File: src/rtl/ase_idle_tracker_pkg.sv
// Shared types and default parameter values for the ASE idle tracker.
package ase_idle_tracker_pkg;

    typedef enum logic [1:0] {
        RUN      = 2'd0,
        DRAIN    = 2'd1,
        QUIESCED = 2'd2
    } idle_state_e;

    localparam int DEF_MAX_OUTSTANDING  = 1024;
    localparam int DEF_IDLE_HOLD_CYCLES = 16;
    localparam int DEF_DRAIN_TIMEOUT    = 65536;

endpackage

File: src/rtl/ase_outstanding_counter.sv
// In-flight transaction counter for one channel. The counter saturates at
// MAX_OUTSTANDING and stops at zero. A forced overflow or a response with
// nothing in flight sets the sticky err flag.
module ase_outstanding_counter
    import ase_idle_tracker_pkg::*;
#(
    parameter int MAX_OUTSTANDING = DEF_MAX_OUTSTANDING,
    parameter int CNT_W           = $clog2(MAX_OUTSTANDING + 1)
) (
    input  logic             clk,
    input  logic             reset,
    input  logic             inc,
    input  logic             dec,
    output logic [CNT_W-1:0] count,
    output logic             err
);

    localparam logic [CNT_W-1:0] MAX_CNT = CNT_W'(MAX_OUTSTANDING);

    logic [CNT_W-1:0] count_q, count_d;
    logic             err_q, err_d;

    // Next count: an accept and a completion in the same cycle cancel out.
    always_comb begin
        // NOTE: every output of this block gets a default first, so no path leaves it unassigned and no latch is inferred.
        count_d = count_q;
        err_d   = err_q;
        if (inc && !dec) begin
            if (count_q == MAX_CNT) err_d   = 1'b1;
            else                    count_d = count_q + CNT_W'(1);
        end else if (dec && !inc) begin
            if (count_q == '0)      err_d   = 1'b1;
            else                    count_d = count_q - CNT_W'(1);
        end
    end

    // Count and sticky error registers.
    always_ff @(posedge clk or posedge reset) begin
        // NOTE: state registers use non-blocking assignments so all flops sample the same pre-edge values.
        if (reset) begin
            count_q <= '0;
            err_q   <= 1'b0;
        end else begin
            count_q <= count_d;
            err_q   <= err_d;
        end
    end

    assign count = count_q;
    assign err   = err_q;

endmodule

File: src/rtl/ase_idle_tracker.sv
// Tracks in-flight reads and writes between the host and the AFU. It reports
// system_is_idle after a run of quiet cycles. During lockdown it blocks new
// requests, drains, and reports completion or timeout.
module ase_idle_tracker
    import ase_idle_tracker_pkg::*;
#(
    parameter int MAX_OUTSTANDING  = DEF_MAX_OUTSTANDING,
    parameter int CNT_W            = $clog2(MAX_OUTSTANDING + 1),
    parameter int IDLE_HOLD_CYCLES = DEF_IDLE_HOLD_CYCLES,
    parameter int DRAIN_TIMEOUT    = DEF_DRAIN_TIMEOUT
) (
    input  logic             clk,
    input  logic             reset,
    input  logic             lockdown,
    input  logic             rd_req_valid,
    output logic             rd_req_ready,
    input  logic             rd_rsp_valid,
    input  logic             wr_req_valid,
    output logic             wr_req_ready,
    input  logic             wr_rsp_valid,
    output logic [CNT_W-1:0] rd_outstanding,
    output logic [CNT_W-1:0] wr_outstanding,
    output logic             system_is_idle,
    output logic             drain_done,
    output logic             drain_timeout,
    output logic             cnt_error
);

    localparam int               IDLE_W   = $clog2(IDLE_HOLD_CYCLES + 1);
    localparam int               TMO_W    = $clog2(DRAIN_TIMEOUT + 1);
    localparam logic [CNT_W-1:0] MAX_CNT  = CNT_W'(MAX_OUTSTANDING);
    localparam logic [IDLE_W-1:0] IDLE_MAX = IDLE_W'(IDLE_HOLD_CYCLES);
    localparam logic [TMO_W-1:0] TMO_LAST = TMO_W'(DRAIN_TIMEOUT - 1);

    idle_state_e       state_q, state_d;
    logic              alive_q;
    logic [IDLE_W-1:0] idle_cnt_q, idle_cnt_d;
    logic              idle_q, idle_d;
    logic [TMO_W-1:0]  tmo_q, tmo_d;
    logic              done_q, done_d;
    logic              timeout_q, timeout_d;

    logic can_accept, rd_acc, wr_acc, quiet, rd_err, wr_err;

    // alive_q keeps both readies low until the first edge after reset release.
    // This keeps every output at 0 while reset is held.
    assign can_accept   = alive_q && (state_q == RUN) && !lockdown;
    assign rd_req_ready = can_accept && (rd_outstanding < MAX_CNT);
    assign wr_req_ready = can_accept && (wr_outstanding < MAX_CNT);
    assign rd_acc       = rd_req_valid && rd_req_ready;
    assign wr_acc       = wr_req_valid && wr_req_ready;

    assign quiet = (rd_outstanding == '0) && (wr_outstanding == '0) &&
                   !rd_acc && !wr_acc && !rd_rsp_valid && !wr_rsp_valid;

    ase_outstanding_counter #(
        .MAX_OUTSTANDING (MAX_OUTSTANDING),
        .CNT_W           (CNT_W)
    ) u_rd_cnt (
        .clk   (clk),
        .reset (reset),
        .inc   (rd_acc),
        .dec   (rd_rsp_valid),
        .count (rd_outstanding),
        .err   (rd_err)
    );

    ase_outstanding_counter #(
        .MAX_OUTSTANDING (MAX_OUTSTANDING),
        .CNT_W           (CNT_W)
    ) u_wr_cnt (
        .clk   (clk),
        .reset (reset),
        .inc   (wr_acc),
        .dec   (wr_rsp_valid),
        .count (wr_outstanding),
        .err   (wr_err)
    );

    // Idle-hold counter: counts quiet cycles up to the hold limit and restarts on any activity.
    always_comb begin
        idle_cnt_d = idle_cnt_q;
        if (!quiet)                   idle_cnt_d = '0;
        else if (idle_cnt_q != IDLE_MAX) idle_cnt_d = idle_cnt_q + IDLE_W'(1);
        idle_d = (idle_cnt_d == IDLE_MAX);
    end

    // Lockdown FSM: next state, drain timer, and completion flags.
    always_comb begin
        state_d   = state_q;
        tmo_d     = tmo_q;
        done_d    = 1'b0;
        timeout_d = timeout_q;
        case (state_q)
            RUN: begin
                if (lockdown) begin
                    state_d = DRAIN;
                    tmo_d   = '0;
                end
            end
            DRAIN: begin
                if (!lockdown) begin
                    state_d = RUN;
                    tmo_d   = '0;
                end else if (idle_q) begin
                    state_d = QUIESCED;
                    done_d  = 1'b1;
                end else if (tmo_q == TMO_LAST) begin
                    state_d   = QUIESCED;
                    done_d    = 1'b1;
                    timeout_d = 1'b1;
                end else begin
                    tmo_d = tmo_q + TMO_W'(1);
                end
            end
            QUIESCED: begin
                if (!lockdown) state_d = RUN;
            end
            default: state_d = RUN;
        endcase
    end

    // State, timer, idle and flag registers.
    always_ff @(posedge clk or posedge reset) begin
        if (reset) begin
            state_q    <= RUN;
            alive_q    <= 1'b0;
            idle_cnt_q <= '0;
            idle_q     <= 1'b0;
            tmo_q      <= '0;
            done_q     <= 1'b0;
            timeout_q  <= 1'b0;
        end else begin
            state_q    <= state_d;
            alive_q    <= 1'b1;
            idle_cnt_q <= idle_cnt_d;
            idle_q     <= idle_d;
            tmo_q      <= tmo_d;
            done_q     <= done_d;
            timeout_q  <= timeout_d;
        end
    end

    assign system_is_idle = idle_q;
    assign drain_done     = done_q;
    assign drain_timeout  = timeout_q;
    assign cnt_error      = rd_err || wr_err;

endmodule

File: config.mk
export PLATFORM = asap7
export DESIGN_NAME = ase_idle_tracker
export DESIGN_NICKNAME = d
export VERILOG_FILES = /design/src/rtl/ase_idle_tracker_pkg.sv /design/src/rtl/ase_outstanding_counter.sv /design/src/rtl/ase_idle_tracker.sv
export SDC_FILE = /design/constraint.sdc
export NUM_CORES = 1
export LEC_CHECK = 0
export ABC_AREA = 1
export BUFFER_PORTS_ARGS = -buffer_cell BUFx2_ASAP7_75t_R
export CORE_UTILIZATION = 30
export CORNER = BC
export CTS_BUF_LIST = BUFx8_ASAP7_75t_R BUFx16f_ASAP7_75t_R
export CTS_CLUSTER_DIAMETER = 10
export CTS_CLUSTER_SIZE = 25
export DETAILED_ROUTE_END_ITERATION = 10
export PLACE_DENSITY = 0.45
export SYNTH_ARGS = -nofsm -noshare
export SYNTH_HDL_FRONTEND = slang
export SYNTH_SLANG_ARGS = --single-unit
File: constraint.sdc
# times in ps, capacitances in fF
create_clock -name clk -period 360 [get_ports clk]
set_input_delay 72 -clock clk [delete_from_list [all_inputs] [get_ports clk]]
set_output_delay 72 -clock clk [all_outputs]
set_load 3 [all_outputs]
==> flow_summary.yaml <==
place:
  placed_cell_area_um2: 67.3
  pre_cts_slack_ps: 41.1
  hpwl_um: 883
  gp_congestion: 0.528
  io_buffer_count: 34
setup_path:
  crit_required_ps: 385
  cp-end-kind: "register"
  crit_type: "reg2reg"
  crit_arrival_ps: 323
  start_kind: "register"
  cp_max_fo: 6
timing:
  fin_crit_sh: 0.829
  fin_ws_ps: 61.5
  fin_skew_ps: 3.34
  report.final.slew_viol_count: 0
  final.min_clock_period_ps: 298
  fin_tns_setup_ps: 0
  fmax_ghz: 3.35
  slew_headroom: 0.514
  finalSetupViolations: 0
  holdWs_ps: 39.1
  worst_slew_pin_slew_ps: 156
  hold_viol_final: 0
  rsz0062_at_grt: "false"
clock_tree:
  hold_buffers: 0
  clkTransAtPathRegs_ps: 15
  root_buffer: "BUFx8"
  cts_buffers: 5
  cts_sinks: 52
  clock_path_buffers: 2
  clock_latency_ps: 39
  cts_resized: 0
  cts_tree: "built"
  h-tree-depth: 2
  post-cts-setup-buffer-count: 0
final_layout:
  multiInputGateArea_um2: 35.3
  drive_above_1_share: 0.240
  regArea_um2: 19.7
  nNetsFinal: 563
  fillers: 980
  antenna_cells: 0
  synthToLayoutAreaGrowth_pct: 14.0
  post-route-util: 0.346
  final_area_um2: 68.5
drt:
  wl_um: 1150
  dr.pass1.iters: 2
  drt-initial-drc-count: 80
  drc_errors: 0
  m2_length_um: 501
  route.antenna.remaining_nets: 0
  num_vias: 3964
  wl_per_cell_um: 1.75
  vias_per_cell: 6.02
  dr_wl_m3_um: 575
  m4_length_um: 51
power_and_ir_drop:
  cell_internal_pwr_mw: 0.631
  switching_power_mw: 0.554
  power_frac_comb: 0.621
  leakage_nw: 35.0
  switching_share: 0.468
  p_clk_frac: 0.131
  power.density_nw_per_um2: 17300
  seqPwrFrac: 0.248
  peakVddDrop_uv: 3760
run:
  maxCapViolCount: 0
floorplan:
  start_util: 0.304
  row_count: 52
  die_y_um: 16.2
  dieArea_um2: 261
  die-width_um: 16.2
  io_pins: 35
  coreArea_um2: 198
outcome:
  outcome: "finished, final reports clean"
global_route:
  use_m4: 0.0139
  grt_max_degree: 31
  grt_pass1_vias: 3807
  gr-max-usage-layer: "M2"
  grt_pass1_wl_um: 1880
  overflow: 0
  use_m3: 0.113
  grt_use_total: 0.0552
  grtUsagem2: 0.129
logic_synthesis:
  synth_area_um2: 60.1
  ys_types: 40
  ys_ff_latch: 52
  yosysSeqAreaShare: 0.328
  synth_flop_cell: "DFFASRHQNx1"
  async_reset_ff_frac: 1.00
  synth_cells: 466
  avgSynthCellArea_um2: 0.129
  yosysWarningCount: 1
min_path:
  hp-class: "reg2reg"
==> per-layer routing <==
metal | share of wire | up-vias
M7 | 0 | -
M6 | 0 | 0
M5 | 0.022 | 0
M4 | 0.044 | 25
M3 | 0.50 | 91
M2 | 0.43 | 2262
M1 | - | 1586
==> worst max-delay path: stages (launching register included) <==
cell	delay, ps
DFFASRHQNx1	52
NAND2x1	21
NOR3x1	27
NAND3x2	26
NOR2x2	19
INVx1	19
FAx1	24
NOR2x1	19
NAND2x1	13
NAND2x1	20
NAND2x1	10
AOI21x1	11
OAI21x1	8
NAND2x1	9
==> synthesized netlist by cell type (6+ instances only) <==
library cell	count	share of area
AND2x2	21	0.031
AND3x1	9	0.013
AO21x1	30	0.044
AOI21x1	19	0.037
BUFx2	7	0.0085
DFFASRHQNx1	52	0.33
INVx1	82	0.060
NAND2x1	47	0.068
NOR2x1	46	0.067
NOR3x1	7	0.019
OA21x2	9	0.015
OAI21x1	55	0.11
OR4x1	6	0.010
XOR2x2	34	0.091
==> final cells by class <==
| cell class | count | share of cell area |
|---|---|---|
| clock buffers | 6 | 0.0153 |
| clock inverters | 2 | 0.00191 |
| inverters | 86 | 0.0560 |
| multi-input cells | 315 | 0.515 |
| flip-flops and latches | 52 | 0.288 |
| well taps | 104 | 0.0443 |
| tie cells | 53 | 0.0338 |
| repair buffers | 41 | 0.0460 |
==> power groups by stage <==
stage | Sequential [mW] | Clock (mW) | Combinational [mW]
global placement | 0.300 | 0 | 0.740
CTS | 0.295 | 0.160 | 0.742
floorplan | 0.287 | 0 | 0.643
finish | 0.294 | 0.155 | 0.735
global route | 0.299 | 0.165 | 0.774
detailed placement | 0.299 | 0 | 0.741
==> layout by cell type (no fill, tap or decap), types with 2 or more instances in the layout <==
cell         instances
AND2x2              21
AND3x1               9
AO21x1              30
AO22x1               2
AOI21x1             19
BUFx2               34
BUFx3                6
BUFx8                6
DFFASRHQNx1         52
FAx1                 2
INVx1               83
INVx2                3
NAND2x1             47
NAND2x2              3
NAND3x1              3
NAND3x2              3
NOR2x1              46
NOR2x2               5
NOR3x1               7
OA21x2               9
OAI21x1             55
OR4x1                6
TIEHIx1             53
XNOR2x2              2
XOR2x2              34
==> logic make-up (layout without fill, tap and decap cells) <==
group / Yosys count / count (layout) / share of synthesized area
buffers and inverters: 98 / 135 / 0.0839
flip-flops: 52 / 52 / 0.328
AND/OR/NAND/NOR: 156 / 156 / 0.263
other: 1 / 53 / 0.000728
adder cells (fa/ha/maj): 2 / 2 / 0.00679
XOR/XNOR: 36 / 36 / 0.0961
AO/OA/AOI/OAI: 121 / 121 / 0.221
==> state kept, by name, indices dropped and copies added (netlist names) <==
register        cells
state_q             2
idle_cnt_q          5
u_rd_cnt.count     11
u_wr_cnt.err        1
u_rd_cnt.err        1
drain_timeout       1
system_is_idle      1
alive_q             1
u_wr_cnt.count     11
drain_done          1
tmo_q              17
==> through the flow <==
stage               power, mW  cells
floorplan               0.931    518
global placement         1.04    651
detailed placement       1.04    651
CTS                      1.20    659
global route             1.24    659
finish                   1.18    659
==> final timing paths <==
path                              start                 to  slack (ps)  cells past startpoint
max reg2reg                  state_q[0]  u_rd_cnt.count[8]          62                     13
min in group asynchronous         reset  u_rd_cnt.count[1]          70                      2
max in group asynchronous         reset  u_wr_cnt.count[5]         215                      3
max                          state_q[0]  u_rd_cnt.count[8]          62                     13
min reg2reg                u_wr_cnt.err       u_wr_cnt.err          39                      1
min                        u_wr_cnt.err       u_wr_cnt.err          39                      1
Note: power is estimated with default switching activity, not from simulation.
